$ cat src/rtl/ensamblador_pkg.sv
// rtl/ensamblador_pkg.sv - shared types and elaboration helpers for the byte-to-word assembler
package ensamblador_pkg;

    typedef struct packed {
        logic overrun;
        logic timeout;
    } err_t;

    // Maps the arrival position of a byte to the lane it occupies in the word.
    function automatic int lane_idx(input int cnt, input int num_bytes, input bit msb_first);
        return msb_first ? (num_bytes - 1 - cnt) : cnt;
    endfunction

    function automatic int cuenta_w(input int num_bytes);
        return $clog2(num_bytes + 1);
    endfunction

endpackage

$ cat src/rtl/ensamblador_palabras_salida_handshake.sv
// rtl/ensamblador_palabras_salida_handshake.sv - one-deep output word register with valid/ready and overrun detection
module salida_handshake #(
    parameter int W = 64
) (
    input  logic         clk_i,
    input  logic         rst_n_i,
    input  logic         load_i,
    input  logic [W-1:0] word_i,
    input  logic         listo_i,
    output logic [W-1:0] data_o,
    output logic         valid_o,
    output logic         overrun_o
);

    logic [W-1:0] data_q, data_d;
    logic         valid_q, valid_d;
    logic         overrun_q, overrun_d;

    // A word arriving while the held one is being accepted replaces it with no bubble.
    always_comb begin
        data_d    = data_q;
        valid_d   = valid_q;
        overrun_d = 1'b0;
        if (valid_q && listo_i) begin
            valid_d = 1'b0;
        end
        if (load_i) begin
            if (!valid_q || listo_i) begin
                data_d  = word_i;
                valid_d = 1'b1;
            end else begin
                overrun_d = 1'b1;
            end
        end
    end

    always_ff @(posedge clk_i or negedge rst_n_i) begin
        if (!rst_n_i) begin
            data_q    <= '0;
            valid_q   <= 1'b0;
            overrun_q <= 1'b0;
        end else begin
            data_q    <= data_d;
            valid_q   <= valid_d;
            overrun_q <= overrun_d;
        end
    end

    assign data_o    = data_q;
    assign valid_o   = valid_q;
    assign overrun_o = overrun_q;

endmodule

$ cat src/rtl/ensamblador_palabras.sv
// rtl/ensamblador_palabras.sv - byte-to-word assembler core; optional inter-byte timeout via ENSAMBLADOR_TIMEOUT_EN
module ensamblador_palabras
    import ensamblador_pkg::*;
#(
    parameter int NUM_BYTES   = 8,
    parameter int BYTE_W      = 8,
    parameter int MSB_FIRST   = 0,
    parameter int TIMEOUT_CYC = 1024
) (
    input  logic                             clk,
    input  logic                             rst,
    input  logic [BYTE_W-1:0]                dato,
    input  logic                             rx_flat,
    input  logic                             clr,
    input  logic                             listo,
    output logic [NUM_BYTES*BYTE_W-1:0]      data_comple,
    output logic                             flat_comple,
    output logic [$clog2(NUM_BYTES+1)-1:0]   cuenta,
    output logic                             overrun_err,
    output logic                             timeout_err
);

    localparam int W  = NUM_BYTES * BYTE_W;
    localparam int CW = cuenta_w(NUM_BYTES);

    if (NUM_BYTES < 2 || NUM_BYTES > 16 || TIMEOUT_CYC < 1) begin : g_bad_param
        $error("ensamblador_palabras: illegal parameter combination");
    end

    logic [W-1:0]  buf_q, buf_d, buf_wr;
    logic [CW-1:0] cnt_q, cnt_d;
    logic          complete;
    logic          expire;
    logic          ovr_pulse;
    logic          to_pulse;
    err_t          err;

    // buf_wr already carries the current byte, so the completing word needs no extra cycle.
    always_comb begin
        buf_wr = buf_q;
        for (int l = 0; l < NUM_BYTES; l++) begin
            if (l == lane_idx(int'(cnt_q), NUM_BYTES, MSB_FIRST != 0)) begin
                buf_wr[l*BYTE_W +: BYTE_W] = dato;
            end
        end
        complete = rx_flat && !clr && (int'(cnt_q) == NUM_BYTES - 1);
        buf_d    = buf_q;
        cnt_d    = cnt_q;
        if (clr || complete || expire) begin
            buf_d = '0;
            cnt_d = '0;
        end else if (rx_flat) begin
            buf_d = buf_wr;
            cnt_d = cnt_q + CW'(1);
        end
    end

    always_ff @(posedge clk or negedge rst) begin
        if (!rst) begin
            buf_q <= '0;
            cnt_q <= '0;
        end else begin
            buf_q <= buf_d;
            cnt_q <= cnt_d;
        end
    end

`ifdef ENSAMBLADOR_TIMEOUT_EN
    localparam int TW = $clog2(TIMEOUT_CYC + 1);

    logic [TW-1:0] idle_q, idle_d, idle_inc;
    logic          to_q;

    // A strobe in the expiry cycle keeps the partial word alive.
    always_comb begin
        idle_inc = idle_q + TW'(1);
        expire   = (cnt_q != '0) && !rx_flat && !clr && (idle_inc == TW'(TIMEOUT_CYC));
        idle_d   = (rx_flat || clr || expire || cnt_q == '0) ? '0 : idle_inc;
    end

    always_ff @(posedge clk or negedge rst) begin
        if (!rst) begin
            idle_q <= '0;
            to_q   <= 1'b0;
        end else begin
            idle_q <= idle_d;
            to_q   <= expire;
        end
    end

    assign to_pulse = to_q;
`else
    assign expire   = 1'b0;
    assign to_pulse = 1'b0;
`endif

    salida_handshake #(
        .W(W)
    ) u_salida (
        .clk_i     (clk),
        .rst_n_i   (rst),
        .load_i    (complete),
        .word_i    (buf_wr),
        .listo_i   (listo),
        .data_o    (data_comple),
        .valid_o   (flat_comple),
        .overrun_o (ovr_pulse)
    );

    assign err         = '{overrun: ovr_pulse, timeout: to_pulse};
    assign cuenta      = cnt_q;
    assign overrun_err = err.overrun;
    assign timeout_err = err.timeout;

endmodule

$ cat config.mk
export PLATFORM = asap7
export DESIGN_NAME = ensamblador_palabras
export DESIGN_NICKNAME = d
export VERILOG_FILES = /design/src/rtl/ensamblador_pkg.sv /design/src/rtl/ensamblador_palabras_salida_handshake.sv /design/src/rtl/ensamblador_palabras.sv
export SDC_FILE = /design/constraint.sdc
export NUM_CORES = 1
export LEC_CHECK = 0
export BUFFER_PORTS_ARGS = -buffer_cell BUFx4_ASAP7_75t_R
export CORE_ASPECT_RATIO = 1.5
export CORE_MARGIN = 2
export CORE_UTILIZATION = 40
export CORNER = WC
export DETAILED_ROUTE_END_ITERATION = 8
export HOLD_SLACK_MARGIN = 8.0
export PLACE_DENSITY = 0.7
export SLEW_MARGIN = 0
export SYNTH_ARGS = -nofsm -noshare
export SYNTH_HDL_FRONTEND = slang
export SYNTH_SLANG_ARGS = --single-unit
$ cat constraint.sdc
# times in ps, capacitances in fF
create_clock -name clk -period 410 [get_ports clk]
set_input_delay 61.5 -clock clk [delete_from_list [all_inputs] [get_ports clk]]
set_output_delay 61.5 -clock clk [all_outputs]
set_load 0.5 [all_outputs]
$ cat asap7_excerpts/config.mk
# Excerpt of asap7/config.mk
# The design's config.mk overrides what is set with ?=.
export DONT_USE_CELLS          = *x1p*_ASAP7* *xp*_ASAP7*
export DONT_USE_CELLS          += SDF* ICG*
export MIN_ROUTING_LAYER       ?= M2
export MIN_CLK_ROUTING_LAYER   ?= M4
export MAX_ROUTING_LAYER       ?= M7
$ cat asap7_excerpts/tech.lef
# Excerpt of asap7/lef/asap7_tech_1x_201209.lef
LAYER M2
  TYPE ROUTING ;
  DIRECTION HORIZONTAL ;
  WIDTH 0.018 ;
  PITCH 0.045 0.036 ;
END M2
LAYER M3
  TYPE ROUTING ;
  DIRECTION VERTICAL ;
  PITCH 0.036 ;
  WIDTH 0.018 ;
END M3
LAYER M4
  TYPE ROUTING ;
  DIRECTION HORIZONTAL ;
  PITCH 0.048 ;
  WIDTH 0.024 ;
END M4
LAYER M5
  TYPE ROUTING ;
  DIRECTION VERTICAL ;
  PITCH 0.048 ;
  WIDTH 0.024 ;
END M5
LAYER M6
  TYPE ROUTING ;
  DIRECTION HORIZONTAL ;
  PITCH 0.064 ;
  WIDTH 0.032 ;
END M6
LAYER M7
  TYPE ROUTING ;
  DIRECTION VERTICAL ;
  PITCH 0.064 ;
  WIDTH 0.032 ;
  TYPE ROUTING ;
  DIRECTION VERTICAL ;
END M7
# Excerpt of asap7/lef/asap7sc7p5t_28_R_1x_220121a.lef
SITE asap7sc7p5t
  CLASS CORE ;
  SIZE 0.054 BY 0.270 ;
END asap7sc7p5t
$ cat asap7_excerpts/setRC.tcl
# Excerpt of asap7/setRC.tcl
# Resistance in kohm and capacitance in fF, per um of wire. Final timing uses extracted values instead.
set_layer_rc -layer M2 -resistance 4.62311E-02 -capacitance 1.84542E-01
set_layer_rc -layer M3 -resistance 3.63251E-02 -capacitance 1.53955E-01
set_layer_rc -layer M4 -resistance 2.03083E-02 -capacitance 1.89434E-01
set_layer_rc -layer M5 -resistance 1.93005E-02 -capacitance 1.71593E-01
set_layer_rc -layer M6 -resistance 1.18619E-02 -capacitance 1.76146E-01
set_layer_rc -layer M7 -resistance 1.25311E-02 -capacitance 1.47030E-01
set_wire_rc -signal -resistance 3.23151E-02 -capacitance 1.73323E-01
set_wire_rc -clock -resistance 5.13971E-02 -capacitance 1.44549E-01
$ cat asap7_excerpts/cells.lib
/* An excerpt, not the whole library; the values are those that the flow read. Cells: for some kinds
   of gate, the type with the most instances after synthesis of run 1. Some cells of the worst setup
   path after synthesis of run 1 are included. Some of that path's arcs have their delay table, with
   only the index points near the path's slews and loads. Where several tables fit an arc's edges,
   the slowest sets its delay; tables that set no delay on this path are left out. All files have
   the units and conditions of the first. Other cells, attributes and tables are omitted. */
/* asap7/lib/NLDM/asap7sc7p5t_AO_RVT_SS_nldm_211120.lib.gz */
library (asap7sc7p5t_AO_RVT_SS_nldm_211120) {
  delay_model : table_lookup;
  capacitive_load_unit (1,ff);
  leakage_power_unit : "1pW";
  time_unit : "1ps";
  voltage_unit : "1V";
  nom_temperature : 100;
  nom_voltage : 0.63;
  operating_conditions (PVT_0P63V_100C) {
    process : 1;
    temperature : 100;
    voltage : 0.63;
  }
  lu_table_template (delay_template_7x7_x1) {
    variable_1 : input_net_transition;
    variable_2 : total_output_net_capacitance;
  }
  cell (AOI21x1_ASAP7_75t_R) {
    area : 0.11664;
    pin (Y) {
      direction : output;
      function : "(!A1 * !B) + (!A2 * !B)";
      timing () {
        related_pin : "B";
        timing_sense : negative_unate;
        timing_type : combinational;
        when : "(A1 * !A2)";
        cell_rise (delay_template_7x7_x1) {
          index_1 ("10, 20");
          index_2 ("0.36, 0.72");
          values ( \
            "14.0341, 16.4854", \
            "17.0664, 19.4792" \
          );
        }
      }
    }
    pin (A1) {
      direction : input;
      capacitance : 1.02945;
    }
    pin (A2) {
      direction : input;
      capacitance : 0.885352;
    }
    pin (B) {
      direction : input;
      capacitance : 1.06635;
    }
  }
}
/* asap7/lib/NLDM/asap7sc7p5t_INVBUF_RVT_SS_nldm_220122.lib.gz */
library (asap7sc7p5t_INVBUF_RVT_SS_nldm_211120) {
  lu_table_template (delay_template_7x7_x1) {
    variable_1 : input_net_transition;
    variable_2 : total_output_net_capacitance;
  }
  cell (BUFx2_ASAP7_75t_R) {
    area : 0.0729;
    leakage_power () {
      value : 1885.9;
    }
    pin (Y) {
      direction : output;
      function : "A";
    }
    pin (A) {
      direction : input;
      capacitance : 0.5065;
    }
  }
  cell (BUFx3_ASAP7_75t_R) {
    area : 0.08748;
    pin (Y) {
      direction : output;
      function : "A";
      timing () {
        related_pin : "A";
        timing_sense : positive_unate;
        timing_type : combinational;
        cell_fall (delay_template_7x7_x1) {
          index_1 ("20, 40");
          index_2 ("2.88, 5.76, 11.52");
          values ( \
            "33.4763, 39.1304, 49.1311", \
            "40.4033, 46.0787, 56.0753" \
          );
        }
      }
    }
    pin (A) {
      direction : input;
      capacitance : 0.587707;
    }
  }
  cell (BUFx4f_ASAP7_75t_R) {
    area : 0.11664;
    pin (Y) {
      direction : output;
      function : "A";
      timing () {
        related_pin : "A";
        timing_sense : positive_unate;
        timing_type : combinational;
        cell_fall (delay_template_7x7_x1) {
          index_1 ("20, 40");
          index_2 ("2.88, 5.76");
          values ( \
            "31.4615, 36.0107", \
            "38.3985, 42.9951" \
          );
        }
      }
    }
    pin (A) {
      direction : input;
      capacitance : 0.948612;
    }
  }
  cell (BUFx6f_ASAP7_75t_R) {
    area : 0.1458;
    pin (Y) {
      direction : output;
      function : "A";
      timing () {
        related_pin : "A";
        timing_sense : positive_unate;
        timing_type : combinational;
        cell_fall (delay_template_7x7_x1) {
          index_1 ("5, 10, 20, 40, 80, 160");
          index_2 ("2.88, 5.76, 11.52");
          values ( \
            "23.4347, 26.8166, 32.4494", \
            "25.3251, 28.6431, 34.2268", \
            "28.8082, 32.1925, 37.8381", \
            "35.6888, 39.0962, 44.7122", \
            "45.8207, 49.4843, 55.4354", \
            "59.1864, 63.2342, 69.599" \
          );
        }
      }
    }
    pin (A) {
      direction : input;
      capacitance : 1.11924;
    }
  }
  cell (INVx1_ASAP7_75t_R) {
    area : 0.04374;
    leakage_power () {
      value : 707.158;
    }
    pin (Y) {
      direction : output;
      function : "!A";
    }
    pin (A) {
      direction : input;
      capacitance : 0.578766;
    }
  }
}
/* asap7/lib/NLDM/asap7sc7p5t_OA_RVT_SS_nldm_211120.lib.gz */
library (asap7sc7p5t_OA_RVT_SS_nldm_211120) {
  lu_table_template (delay_template_7x7_x1) {
    variable_1 : input_net_transition;
    variable_2 : total_output_net_capacitance;
  }
  cell (OA21x2_ASAP7_75t_R) {
    area : 0.10206;
    pin (Y) {
      direction : output;
      function : "(A1 * B) + (A2 * B)";
      timing () {
        related_pin : "A1";
        timing_sense : positive_unate;
        timing_type : combinational;
        cell_fall (delay_template_7x7_x1) {
          index_1 ("20, 40");
          index_2 ("1.44, 2.88");
          values ( \
            "39.8877, 45.1951", \
            "44.634, 49.9064" \
          );
        }
      }
    }
    pin (A1) {
      direction : input;
      capacitance : 0.513005;
    }
    pin (A2) {
      direction : input;
      capacitance : 0.542924;
    }
    pin (B) {
      direction : input;
      capacitance : 0.531608;
    }
  }
}
/* asap7/lib/NLDM/asap7sc7p5t_SEQ_RVT_SS_nldm_220123.lib */
library (asap7sc7p5t_SEQ_RVT_SS_nldm_220123) {
  lu_table_template (delay_template_7x7) {
    variable_1 : input_net_transition;
    variable_2 : total_output_net_capacitance;
  }
  cell (DFFASRHQNx1_ASAP7_75t_R) {
    area : 0.37908;
    leakage_power () {
      value : 4004.39;
    }
    pin (QN) {
      direction : output;
      function : "IQN";
      timing () {
        related_pin : "CLK";
        timing_sense : non_unate;
        timing_type : rising_edge;
        cell_fall (delay_template_7x7) {
          index_1 ("5, 10");
          index_2 ("0.72, 1.44, 2.88");
          values ( \
            "80.3453, 89.6984, 103.894", \
            "82.1774, 91.5516, 105.75" \
          );
        }
      }
    }
    pin (CLK) {
      direction : input;
      capacitance : 0.433982;
    }
    pin (D) {
      direction : input;
      capacitance : 0.527811;
    }
    pin (RESETN) {
      direction : input;
      capacitance : 0.704025;
    }
    pin (SETN) {
      direction : input;
      capacitance : 1.02641;
    }
    ff (IQN,IQNN) {
      clear : "!SETN";
      clocked_on : "CLK";
      next_state : "!D";
      preset : "!RESETN";
    }
  }
}
/* asap7/lib/NLDM/asap7sc7p5t_SIMPLE_RVT_SS_nldm_211120.lib.gz */
library (asap7sc7p5t_SIMPLE_RVT_SS_nldm_211120) {
  lu_table_template (delay_template_7x7_x1) {
    variable_1 : input_net_transition;
    variable_2 : total_output_net_capacitance;
  }
  cell (OR2x2_ASAP7_75t_R) {
    area : 0.08748;
    pin (Y) {
      direction : output;
      function : "(A) + (B)";
      timing () {
        related_pin : "A";
        timing_sense : positive_unate;
        timing_type : combinational;
        cell_fall (delay_template_7x7_x1) {
          index_1 ("5, 10, 20");
          index_2 ("1.44, 2.88");
          values ( \
            "35.482, 40.6937", \
            "36.8618, 42.101", \
            "39.4118, 44.6492" \
          );
        }
      }
    }
    pin (A) {
      direction : input;
      capacitance : 0.473034;
    }
    pin (B) {
      direction : input;
      capacitance : 0.486821;
    }
  }
}
# Word level (Yosys, flattened, before mapping)
# Cells that the tools add are included.
[op_classes]
n_reduce_logical = 10
muxes = 17
addsub = 1
n_eq_ne = 8
[ops]
columns = ["op", "n"]
rows = [
  ["64-bit 2-to-1 mux", 2],
  ["8-bit 2-to-1 mux", 8],
  ["4-bit == test, first input constant", 4],
  ["3-bit by 4-bit == test with 1-bit output, first input constant", 2],
  ["4-bit 2-to-1 mux", 2],
  ["1-bit 2-to-1 mux", 5],
  ["4-bit by 1-bit adder with 4-bit output, second input constant", 1],
  ["2-bit by 4-bit == test with 1-bit output, first input constant", 1],
  ["4-bit == test, second input constant", 1],
  ["4-bit zero test", 1],
  ["1-bit logical AND", 3],
  ["1-bit zero test", 2],
  ["1-bit logical OR", 2],
  ["2-bit AND reduction", 1],
  ["2-bit nonzero test", 1],
]
[totals]
out_inout_bits = 71
regBits = 134
in_bits = 13
elab_cells = 41

# Depth between registers and ports, before layout
# Gate-level depths: netlist of run 1.
[logic_depth]
word_depth = 5
ltp_mapped = 10
depth_no_buf = 4

# Cells and area by module
# From an unflattened synthesis of run 1, not the netlist that was laid out.
[unflattened]
hier_cells = 731
hier_area_um2 = 101.404
[modules_own_cells]
columns = ["module", "cells_each", "instances", "area_each_um2", "seq_area_each_um2"]
rows = [
  ["ensamblador_palabras", 452, 1, 58.626, 25.777],
  ["salida_handshake", 279, 1, 42.778, 25.019],
]

# Worst setup path after synthesis of run 1
# OpenSTA, ideal clock, no wires.
[synth_timing]
path_kind = "register to register"
startpoint = "reg cnt_q[1], in the netlist cuenta[1]"
endpoint = "reg u_salida.data_q[38], in the netlist u_salida.data_o[38]"
path_slack_ps = -36.8
arrival_ps = 410.7
setup_ps = 36.1
path_stages_with_launch = 9
period_less_slack_ps = 446.8
path_buffers = 4
path_cell_list = "DFFASRHQNx1 -> BUFx6f -> OR2x2 -> BUFx6f -> OR5x1 -> BUFx3 -> BUFx4f -> OA21x2 -> AOI21x1"
[synth_via]
elab_chain_cells = 3
word_cells_on_any_way = 5
[synth_rtl]
columns = ["element", "line_no", "rtl"]
rows = [
  ["start: declaration", "ensamblador_palabras.sv:31", "logic [CW-1:0] cnt_q, cnt_d;"],
  ["start signal: assignment", "ensamblador_palabras.sv:64", "cnt_q <= cnt_d;"],
  ["4-bit == test", "ensamblador_palabras.sv:46", "complete = rx_flat && !clr && (int'(cnt_q) == NUM_BYTES - 1);"],
  ["1-bit logical AND", "ensamblador_palabras.sv:46", ""],
  ["2-bit AND reduction (no source line)", "--", ""],
  ["end signal: assignment", "ensamblador_palabras_salida_handshake.sv:43", "data_q <= data_d;"],
  ["end: declaration", "ensamblador_palabras_salida_handshake.sv:15", "logic [W-1:0] data_q, data_d;"],
]
# Parallel ways exist; a longest one is shown, timed or not.
# A chain may end at the register's enable or synchronous reset.

# Worst setup path after layout of run 1
[layout_timing]
startpoint = "reg cnt_q[2], in the netlist cuenta[2]"
endpoint = "reg u_salida.data_q[1], in the netlist u_salida.data_o[1]"
# Same word-level chain as after synthesis.

# Use of the excerpt's cells after synthesis of run 1
[synth_cells_by_type]
columns = ["lib_cell", "n", "area_um2"]
rows = [
  ["INVx1", 128, 5.599],
  ["DFFASRHQNx1", 126, 47.764],
  ["BUFx2", 77, 5.613],
  ["OA21x2", 53, 5.409],
  ["AOI21x1", 38, 4.432],
  ["BUFx3", 24, 2.100],
  ["BUFx6f", 6, 0.875],
  ["OR2x2", 2, 0.175],
  ["BUFx4f", 1, 0.117],
  ["types not in the excerpt (21)", 260, 27.862],
  ["all cells", 715, 99.946],
]

# Worst setup path after synthesis of run 1, arc by arc
# OpenSTA, ideal clock, no wires.
[synth_path_start]
path_kind = "register to register"
launch_clock_arrival_ps = 0.0
[synth_arcs]
columns = ["lib_cell", "arc", "edges", "in_slew_ps", "fanout", "output_load_fF", "arc_delay_ps", "out_arrival_ps"]
rows = [
  ["DFFASRHQNx1", "CLK->QN", "rise->fall", 0.0, 1, 1.12, 83.7, 83.7],
  ["BUFx6f", "A->Y", "fall->fall", 40.5, 10, 5.94, 39.4, 123.1],
  ["OR2x2", "A->Y", "fall->fall", 17.9, 1, 1.12, 37.7, 160.8],
  ["BUFx6f", "A->Y", "fall->fall", 16.0, 10, 5.07, 30.0, 190.8],
  ["OR5x1", "E->Y", "fall->fall", 15.9, 3, 1.60, 81.3, 272.0],
  ["BUFx3", "A->Y", "fall->fall", 35.9, 10, 5.87, 44.8, 316.9],
  ["BUFx4f", "A->Y", "fall->fall", 27.1, 10, 5.51, 38.1, 354.9],
  ["OA21x2", "A1->Y", "fall->fall", 21.2, 1, 1.06, 38.8, 393.7],
  ["AOI21x1", "B->Y", "fall->rise", 16.1, 1, 0.53, 17.0, 410.7],
]
[synth_capture]
arrival_ps = 410.7
t_required_ps = 373.9
path_slack_ps = -36.8

==> results of run 1 <==
## layout make-up
| cell class | instances | area (um2) |
|---|---|---|
| clock buffer | 30 | 5.51 |
| clock inverter | 1 | 0.0875 |
| fill | 1265 | 124 |
| inverter | 129 | 5.74 |
| multi-input combinational | 347 | 37.3 |
| sequential | 126 | 47.8 |
| tap | 142 | 4.14 |
| tie | 127 | 5.55 |
| timing repair buffer | 165 | 16.0 |
## power breakdown
group / switching [mW] / internal, mW
registers: 0.00305 / 0.195
logic: 0.0467 / 0.0297
clock network: 0.111 / 0.214
total: 0.161 / 0.438
## worst max-delay path by stage
stage                                      endpoint  slack, ps  cells past startpoint
floorplan           u_salida.data_o[38]$_DFFE_PN0P_        -28                      8
global placement    u_salida.data_o[36]$_DFFE_PN0P_          6                      5
detailed placement  u_salida.data_o[42]$_DFFE_PN0P_          2                      5
CTS                 u_salida.data_o[42]$_DFFE_PN0P_        -14                      6
global route         u_salida.data_o[0]$_DFFE_PN0P_        -29                      6
finish               u_salida.data_o[1]$_DFFE_PN0P_        -22                      6
## sequential cells by signal (all words and copies together), names as in the netlist
| name | count |
|---|---|
| u_salida.overrun_o | 1 |
| cuenta | 4 |
| u_salida.data_o | 64 |
| u_salida.valid_o | 1 |
| buf_q | 56 |
## routing by layer
metal / routed length, um / vias up
M7: 0 / -
M6: 0 / 0
M5: 67 / 0
M4: 245 / 68
M3: 1290 / 454
M2: 725 / 3966
M1: - / 2647
## what timing repair did
action / in CTS / in global routing
endpoints found under the setup margin: 22 / 64
endpoints found under the hold margin: 88 / 1
pin swaps: 0 / 1
setup buffers: 5 / 10
cloned: 1 / 3
hold buffers: 12 / 1
## cell usage after synthesis, drive strengths merged
cell | n | area [um2]
INV | 129 | 5.66
DFFASRHQN | 126 | 47.8
BUF | 111 | 9.49
OA21 | 53 | 5.41
AO21 | 51 | 4.46
AO32 | 48 | 5.60
AOI21 | 38 | 4.43
AND4 | 29 | 2.96
NOR2 | 27 | 2.36
AND2 | 23 | 2.07
OR4 | 16 | 1.63
OR3 | 13 | 1.14
AND3 | 11 | 0.962
OA31 | 10 | 2.19
OR5 | 9 | 1.05
AO31 | 5 | 1.17
NAND2 | 5 | 0.437
OAI21 | 3 | 0.350
OR2 | 2 | 0.175
XNOR2 | 2 | 0.321
AND5 | 1 | 0.117
OA211 | 1 | 0.117
TIEHI | 1 | 0.0437
TIELO | 1 | 0.0437
## cell families (layout without fill, tap and decap cells)
logic type             after synthesis  in the layout
AO/OA/AOI/OAI                      209            209
XOR/XNOR                             2              2
buffers and inverters              240            325
flip-flops                         126            126
other                                2            127
AND/OR/NAND/NOR                    136            136
## critical path, delay by kind of cell (launching register included)
kind / cells / cell delay (ps)
AO/OA/AOI/OAI: 1 / 29
flip-flops: 1 / 108
buffers and inverters: 2 / 91
AND/OR/NAND/NOR: 3 / 185
## per-stage QoR
step | total power [mW] | TNS, ps
floorplan | 0.257 | -977
global placement | 0.274 | 0
detailed placement | 0.274 | 0
CTS | 0.600 | -450
global route | 0.617 | -994
finish | 0.600 | -742
==> impl_metrics.toml, run 1 <==
[die]
core_area_um2 = 246
die_area_um2 = 395
ioPinCount = 84
chipHeight_um = 23.4
initial_core_util_pct = 40.6
fp-row-count = 71
die_x_um = 16.9

[grt]
grt-ovfl-total = 0
grt.total_usage_pct = 7.21
grt_pass1_vias = 6563
grt_max_degree = 47
m4_usage_pct = 2.28
grt_first_pass_wirelength_um = 3590
grtUsagem3_pct = 16.5
grt_busiest_layer = "M3"
use_m2_pct = 13.9

[drt]
via_per_inst = 6.69
drt-total-wl_um = 2330
drtIter0Drc = 205
ant_nets = 0
drcViolationCount = 0
first_pass_iters = 3
vias = 7135
drt-wirelength-per-cell_um = 2.18

[cts]
h-tree-depth = 4
cts_tree = "done"
clock_sinks = 126
cts_root_buf = "BUFx4"
cts.reportedPaths.clkPinSlew_ps = 22
insertion_delay_ps = 125
cts_buffers = 17
cts_max_path_buffers = 2

[critical_path]
reg2reg_from = "cuenta[2]$_DFFE_PN0P_"
worstSetupStartpoint = "cuenta[2]$_DFFE_PN0P_"
r2r_cells = 6
cp.arrival_ps = 545
max_stage_delay_ps = 108
reg2reg_to = "u_salida.data_o[1]$_DFFE_PN0P_"
crit_required_ps = 522
worstPathCellList = "BUFx3, OR2x2, OR5x1, BUFx6f, OR4x1, OA21x2"
r2r_setup_slack_ps = -22
slowest_stage = "DFFASRHQNx1"
critPathLaunchType = "register"
worstSetupEndpointType = "register"
criticalPathCategory = "register to register"
critPathMaxFanout = 20

[cells_and_area]
syn_to_final_growth_pct = 22.1
final_area_um2 = 122
n_antenna_cell = 0
postLayoutCoreUtil_pct = 49.6
fin_cells = 1067
drive_above_1_share_pct = 32.3
fin_nets = 926
mostFrequentLayoutCells = "DFFASRHQNx1 (126), TIEHIx1 (126), INVx1 (125)"

[yosys]
yosys_warnings = 1
netlist_area_um2 = 99.9
synth_compound_area_share_pct = 23.7
synth-simple-area-share_pct = 12.9
synthCells = 715
synth_xor_area_share_pct = 0.321
yosysSeqAreaShare_pct = 47.8
synthAdderAreaFrac_pct = 0
synth_cell_types = 30
synth_seq_cells = 126
synth_comb_area_leader = "compound AO/OA/AOI/OAI gates"
synth.avg_cell_area_um2 = 0.140

[outcome]
status = "finished with violations"
failed_checks = "negative setup slack"

[hold_path]
hp-start = "dato[1]"
min_to = "buf_q[49]$_DFFE_PN0P_"
holdPathStages = 3
hold_path.class = "input port to register"

[sta]
final.setup.worst_slack_ps = -22.4
drv_slew = 0
rsz0062_at_grt = "true"
setup_viol = 38
worst_pin_slew_ps = 157
finalCritPeriodShare_pct = 105
fin_crit_ps = 432
max_slew_margin_pct = 50.9
fin_worst_skew_ps = 9.01
hold_violations = 0
max_freq_ghz = 2.31
holdWs_ps = 14.0

[place]
place.detailed.hpwl_um = 1670
gp_congestion = 0.606
port_buffers = 82
dp_cells = 1005
dpl_cell_area_um2 = 113
pre_cts_slack_ps = 1.61

[power]
power_density_nw_per_um2 = 4920
leakagePower_nw = 1480
ir_drop_mv = 2.08

[run]
maxCapViolCount = 0
No activity file was read; power rests on OpenSTA's default activity.
==> run 2: changes to the inputs <==
ABC_AREA = 1   (was default)
==> impl_metrics.toml, run 2 <==
[place]
dp_cells = 1120
place.detailed.hpwl_um = 1760
port_buffers = 82
pre_cts_slack_ps = 8.57
gp_congestion = 0.575

[drt]
wl_m4_um = 196
ant_nets = 0
vias = 7554
first_pass_iters = 4
drt-total-wl_um = 2450
drt-wirelength-per-cell_um = 2.09
drcViolationCount = 0
via_per_inst = 6.45
wl_m3_um = 1280
drtIter0Drc = 172
wl_m2_um = 880

[power]
power.total_mw = 0.804
ir_drop_mv = 2.42
power_density_nw_per_um2 = 5950
leakagePower_nw = 1590

[yosys]
synth_compound_area_share_pct = 26.2
yosysSeqAreaShare_pct = 45.8
yosys.area.top_type = "DFFASRHQNx1"
synthArstFlopShare_pct = 100
netlist_area_um2 = 111
netlist.area_leader.share_pct = 45.8
synthAdderAreaFrac_pct = 0
synth_ff_type = "DFFASRHQNx1"
synthCells = 768
synth_xor_area_share_pct = 0
yosys-top-cells-count = "OAI21x1 (205), DFFASRHQNx1 (134), NAND2x1 (119)"
yosys-top-cells-area = "DFFASRHQNx1 (46%), OAI21x1 (22%), NAND2x1 (9.4%)"
synth.most_common_cell = "OAI21x1"
yosys_warnings = 1
synth_cell_types = 28
synth_seq_cells = 134
synth.avg_cell_area_um2 = 0.144
synth_comb_area_leader = "compound AO/OA/AOI/OAI gates"
synth-simple-area-share_pct = 18.3

[run]
maxCapViolCount = 0

[sta]
rsz0062_at_grt = "false"
final.setup.worst_slack_ps = 11.1
finalCritPeriodShare_pct = 97.3
finalSetupTns_ps = 0
setup_viol = 0
max_freq_ghz = 2.51
worst_pin_slew_ps = 148
max_slew_margin_pct = 53.8
fin_crit_ps = 399
hold_violations = 0
drv_slew = 0
fin_worst_skew_ps = 8.38

[die]
die_area_um2 = 429
die_x_um = 17.6
chipHeight_um = 24.4
ioPinCount = 84
fp-row-count = 74
initial_core_util_pct = 41.1
core_area_um2 = 270

[cts]
cts.reportedPaths.clkPinSlew_ps = 22
cts_max_path_buffers = 2
cts_root_buf = "BUFx4"
h-tree-depth = 4
cts_tree = "done"
insertion_delay_ps = 127
cts_buffers = 17
clock_sinks = 134

[hold_path]
holdPathStages = 4
min_to = "u_salida.data_o[3]$_DFFE_PN0P_"
hp-start = "dato[3]"
hold_path.class = "input port to register"

[cells_and_area]
postLayoutCoreUtil_pct = 50.1
fill_cells = 1407
drive_above_1_share_pct = 20.2
syn_to_final_growth_pct = 21.9
layout_commonest_cell = "OAI21x1"
mostFrequentLayoutCells = "OAI21x1 (205), DFFASRHQNx1 (134), TIEHIx1 (134)"
fin_nets = 1023
fin_cells = 1171
n_antenna_cell = 0

[critical_path]
reg2reg_from = "cuenta[3]$_DFFE_PN0P_"
critPathLaunchType = "register"
worstSetupEndpointType = "register"
r2r_setup_slack_ps = 11
r2r_cells = 5
criticalPathCategory = "register to register"
reg2reg_to = "buf_q[6]$_DFFE_PN0P_"
cp.arrival_ps = 485
crit_required_ps = 496
critPathMaxFanout = 8

[grt]
grt_pass1_vias = 6903
grt-ovfl-total = 0
grt.total_usage_pct = 7.10
grt_first_pass_wirelength_um = 3810
grt_max_degree = 51

[outcome]
status = "finished clean"
==> run 2: cell types whose count changed in the layout (fill, tap and decap cells not counted), moves of 17 or more <==
cell	previous run	this run
OAI21x1	3	205
AO21x1	51	17
OA21x2	53	17
AND2x2	21	2
NAND2x1	3	119
AO32x1	48	0
AOI21x1	38	4
NAND3x1	0	17
AND4x1	29	0
==> run 2: through the flow <==
step | hold WS (ps) | cell area, um2
2_1_floorplan | 33.3 | 117
3_3_place_gp | 84.6 | 128
3_5_place_dp | 84.2 | 128
4_1_cts | 8.01 | 135
5_1_grt | 10.3 | 135
6_report | 20.1 | 135
==> run 2: power by group <==
part | leakage [nW] | switching [mW] | total [mW] | internal [mW]
clock network | 108 | 0.117 | 0.320 | 0.202
registers | 245 | 0.0126 | 0.222 | 0.209
logic | 1240 | 0.174 | 0.263 | 0.0873
==> run 2: critical path, stage by stage (launching register included) <==
cell	delay (ps)
DFFASRHQNx1	108
BUFx2	48
AND2x2	49
NAND2x1	82
OAI21x1	43
OAI22x1	28
==> run 2: what timing repair did <==
item / in CTS / in global routing
setup endpoints to repair: 1 / 13
setup buffers: 0 / 1
hold endpoints to repair: 83 / 11
hold buffers: 15 / 3
pin swaps: 0 / 0
==> run 2: routing by layer <==
metal | GRT usage (%) | vias to the layer above | share of wire, %
M5 | 2.35 | 0 | 3.6
M2 | 15.2 | 4302 | 36
M7 | 0 | - | 0
M3 | 14.9 | 363 | 52
M1 | - | 2815 | -
M4 | 2.03 | 74 | 8.0
M6 | 0 | 0 | 0
==> run 2: kinds of logic (layout without fill, tap and decap cells) <==
| family | count (synthesis) | in the layout |
|---|---|---|
| other | 2 | 135 |
| AO/OA/AOI/OAI | 253 | 253 |
| AND/OR/NAND/NOR | 212 | 212 |
| flip-flops | 134 | 134 |
| buffers and inverters | 167 | 289 |
==> run 2: area by class of cell <==
cell class | instances | area [um2] | area share [%]
Clock buffer | 28 | 5.13 | 3.80
Timing Repair Buffer | 142 | 14.0 | 10.4
Tap cell | 148 | 4.32 | 3.19
Inverter | 115 | 5.32 | 3.94
Clock inverter | 4 | 0.321 | 0.237
Sequential cell | 134 | 50.8 | 37.6
Multi-Input combinational cell | 465 | 49.3 | 36.5
Tie cell | 135 | 5.90 | 4.37
==> run 2: worst max-delay path by stage <==
| stage | startpoint | endpoint | slack, ps | cells past startpoint |
|---|---|---|---|---|
| floorplan | cuenta[3]$_DFFE_PN0P_ | buf_q[10]$_DFFE_PN0P_ | 2 | 7 |
| CTS | cuenta[0]$_DFFE_PN0P_ | cuenta[0] | 0.4 | 3 |
| detailed placement | rx_flat | u_salida.data_o[55]$_DFFE_PN0P_ | 9 | 7 |
| global route | cuenta[1]$_DFFE_PN0P_ | cuenta[1] | 1 | 3 |
| finish | cuenta[3]$_DFFE_PN0P_ | buf_q[6]$_DFFE_PN0P_ | 11 | 5 |
| global placement | cuenta[1]$_DFFE_PN0P_ | buf_q[23]$_DFFE_PN0P_ | 12 | 7 |
==> run 3: changes to the inputs <==
CTS_BUF_LIST = BUFx8_ASAP7_75t_R   (was default)
==> impl_metrics.toml, run 3 (synthesis gave the netlist of run 2 again) <==
[cts]
clock_sinks = 134
cts_buffers = 17
cts_max_path_buffers = 2
cts_root_buf = "BUFx8"
post-cts-setup-buffer-count = 0
cts_tree = "done"
insertion_delay_ps = 93
cts.reportedPaths.clkPinSlew_ps = 23
h-tree-depth = 4

[grt]
grt_max_degree = 49
grt-ovfl-total = 0
grt_pass1_vias = 6814
grt_first_pass_wirelength_um = 3760
grt.total_usage_pct = 6.99

[sta]
setup_viol = 0
worst_pin_slew_ps = 146
rsz0062_at_grt = "false"
max_slew_margin_pct = 54.4
finalSetupTns_ps = 0
hold_violations = 0
fin_crit_ps = 399
final.setup.worst_slack_ps = 11.4
fin_worst_skew_ps = 7.91
max_freq_ghz = 2.51
finalCritPeriodShare_pct = 97.2
drv_slew = 0

[die]
die_x_um = 17.6
initial_core_util_pct = 41.1
chipHeight_um = 24.4
die_area_um2 = 429
fp-row-count = 74
ioPinCount = 84
core_area_um2 = 270

[run]
maxCapViolCount = 0

[cells_and_area]
multi_input_comb_area_um2 = 49.4
fin_nets = 1007
postLayoutCoreUtil_pct = 49.2
layout_commonest_cell = "OAI21x1"
n_antenna_cell = 0
fill_cells = 1416
syn_to_final_growth_pct = 19.7
mostFrequentLayoutCells = "OAI21x1 (205), DFFASRHQNx1 (134), TIEHIx1 (134)"
seqCellArea_um2 = 50.8
final_area_um2 = 133
drive_above_1_share_pct = 18.9

[drt]
drt-total-wl_um = 2410
drt-wirelength-per-cell_um = 2.08
ant_nets = 0
first_pass_iters = 4
vias = 7508
drcViolationCount = 0
via_per_inst = 6.50
drtIter0Drc = 190

[power]
p_switching_mw = 0.299
pwr-share-comb_pct = 35.6
p_seq_share_pct = 30.4
p_int_mw = 0.429
ir_drop_mv = 2.19
p_clk_share_pct = 34.0
power_density_nw_per_um2 = 5500
leakagePower_nw = 1540
p_sw_share_pct = 41.0

[critical_path]
crit_required_ps = 465
cp_num_buf_inv = 3
slowest_stage = "DFFASRHQNx1"
criticalPathCategory = "register to register"
critPathLaunchType = "register"
cp.arrival_ps = 454
worstSetupEndpointType = "register"
max_stage_delay_ps = 90
critPathMaxFanout = 8
critical_path.top_delay_family = "buffers and inverters"
worstPathCellList = "BUFx2, INVx8, NAND2x2, NOR2x2, BUFx2, NAND2x1, NAND2x1, OAI21x1"

[place]
dpl_cell_area_um2 = 128
port_buffers = 82
pre_cts_slack_ps = 8.57
place.detailed.hpwl_um = 1760
gp_congestion = 0.575

[outcome]
status = "finished clean"

[hold_path]
hold_path.class = "input port to register"
-- run 3: cell types whose count changed in the layout (fill, tap and decap cells not counted), moves of 2 or more --
cell,change
BUFx10,-21
BUFx2,-16
BUFx3,-2
BUFx8,+16
INVx1,+3
INVx2,+5
-- run 3: cell type report --
class	instances	share of cell area, %
sequential	134	38.3
multi-input combinational	465	37.3
timing repair buffer	126	9.56
tie	135	4.45
inverter	115	4.00
tap	148	3.25
clock buffer	20	2.64
clock inverter	12	0.560
-- run 3: what timing repair did --
item,in CTS,in global routing
resized for setup,0,3
setup endpoints to repair,0,32
hold buffers,3,0
hold endpoints to repair,50,0
-- run 3: layer usage --
| metal | routed length, um | track usage, % | up-vias |
|---|---|---|---|
| M1 | - | - | 2783 |
| M2 | 883 | 15.1 | 4298 |
| M3 | 1250 | 14.6 | 363 |
| M4 | 191 | 2.13 | 64 |
| M5 | 84 | 2.24 | 0 |
| M6 | 0 | 0 | 0 |
| M7 | 0 | 0 | - |
-- run 3: tightest hold or removal path: cells and delay by family --
family | cells | cell delay (ps)
AOI/OAI and AO/OA | 1 | 11
buffers and inverters | 1 | 34
and+or+nand+nor | 1 | 28
-- run 3: per-stage QoR --
step / total power [mW] / instances / hold slack, ps
finish: 0.730 / 1155 / 20.4
global route: 0.758 / 1155 / 15.6
CTS: 0.731 / 1155 / 17.4
detailed placement: 0.484 / 1120 / 84.2
global placement: 0.482 / 1120 / 84.6
floorplan: 0.433 / 901 / 33.3
-- run 3: power groups by stage --
stage	registers [mW]	logic, mW	clock network, mW
2_1_floorplan	0.225	0.208	0
3_3_place_gp	0.226	0.257	0
3_5_place_dp	0.226	0.258	0
4_1_cts	0.222	0.259	0.251
5_1_grt	0.223	0.273	0.262
6_report	0.222	0.260	0.248
-- run 3: final timing paths --
path                       cells past startpoint                   from                               to  slack (ps)
hold / removal                                 3                rx_flat            buf_q[56]$_DFFE_PN0P_          20
max in group asynchronous                      4                    rst  u_salida.data_o[16]$_DFFE_PN0P_         232
setup reg to reg                               8  cuenta[0]$_DFFE_PN0P_            buf_q[58]$_DFFE_PN0P_          11
min in group asynchronous                      3                    rst  u_salida.data_o[56]$_DFFE_PN0P_          24
setup / recovery                               8  cuenta[0]$_DFFE_PN0P_            buf_q[58]$_DFFE_PN0P_          11
hold reg to reg                                1   buf_q[5]$_DFFE_PN0P_             buf_q[5]$_DFFE_PN0P_          87
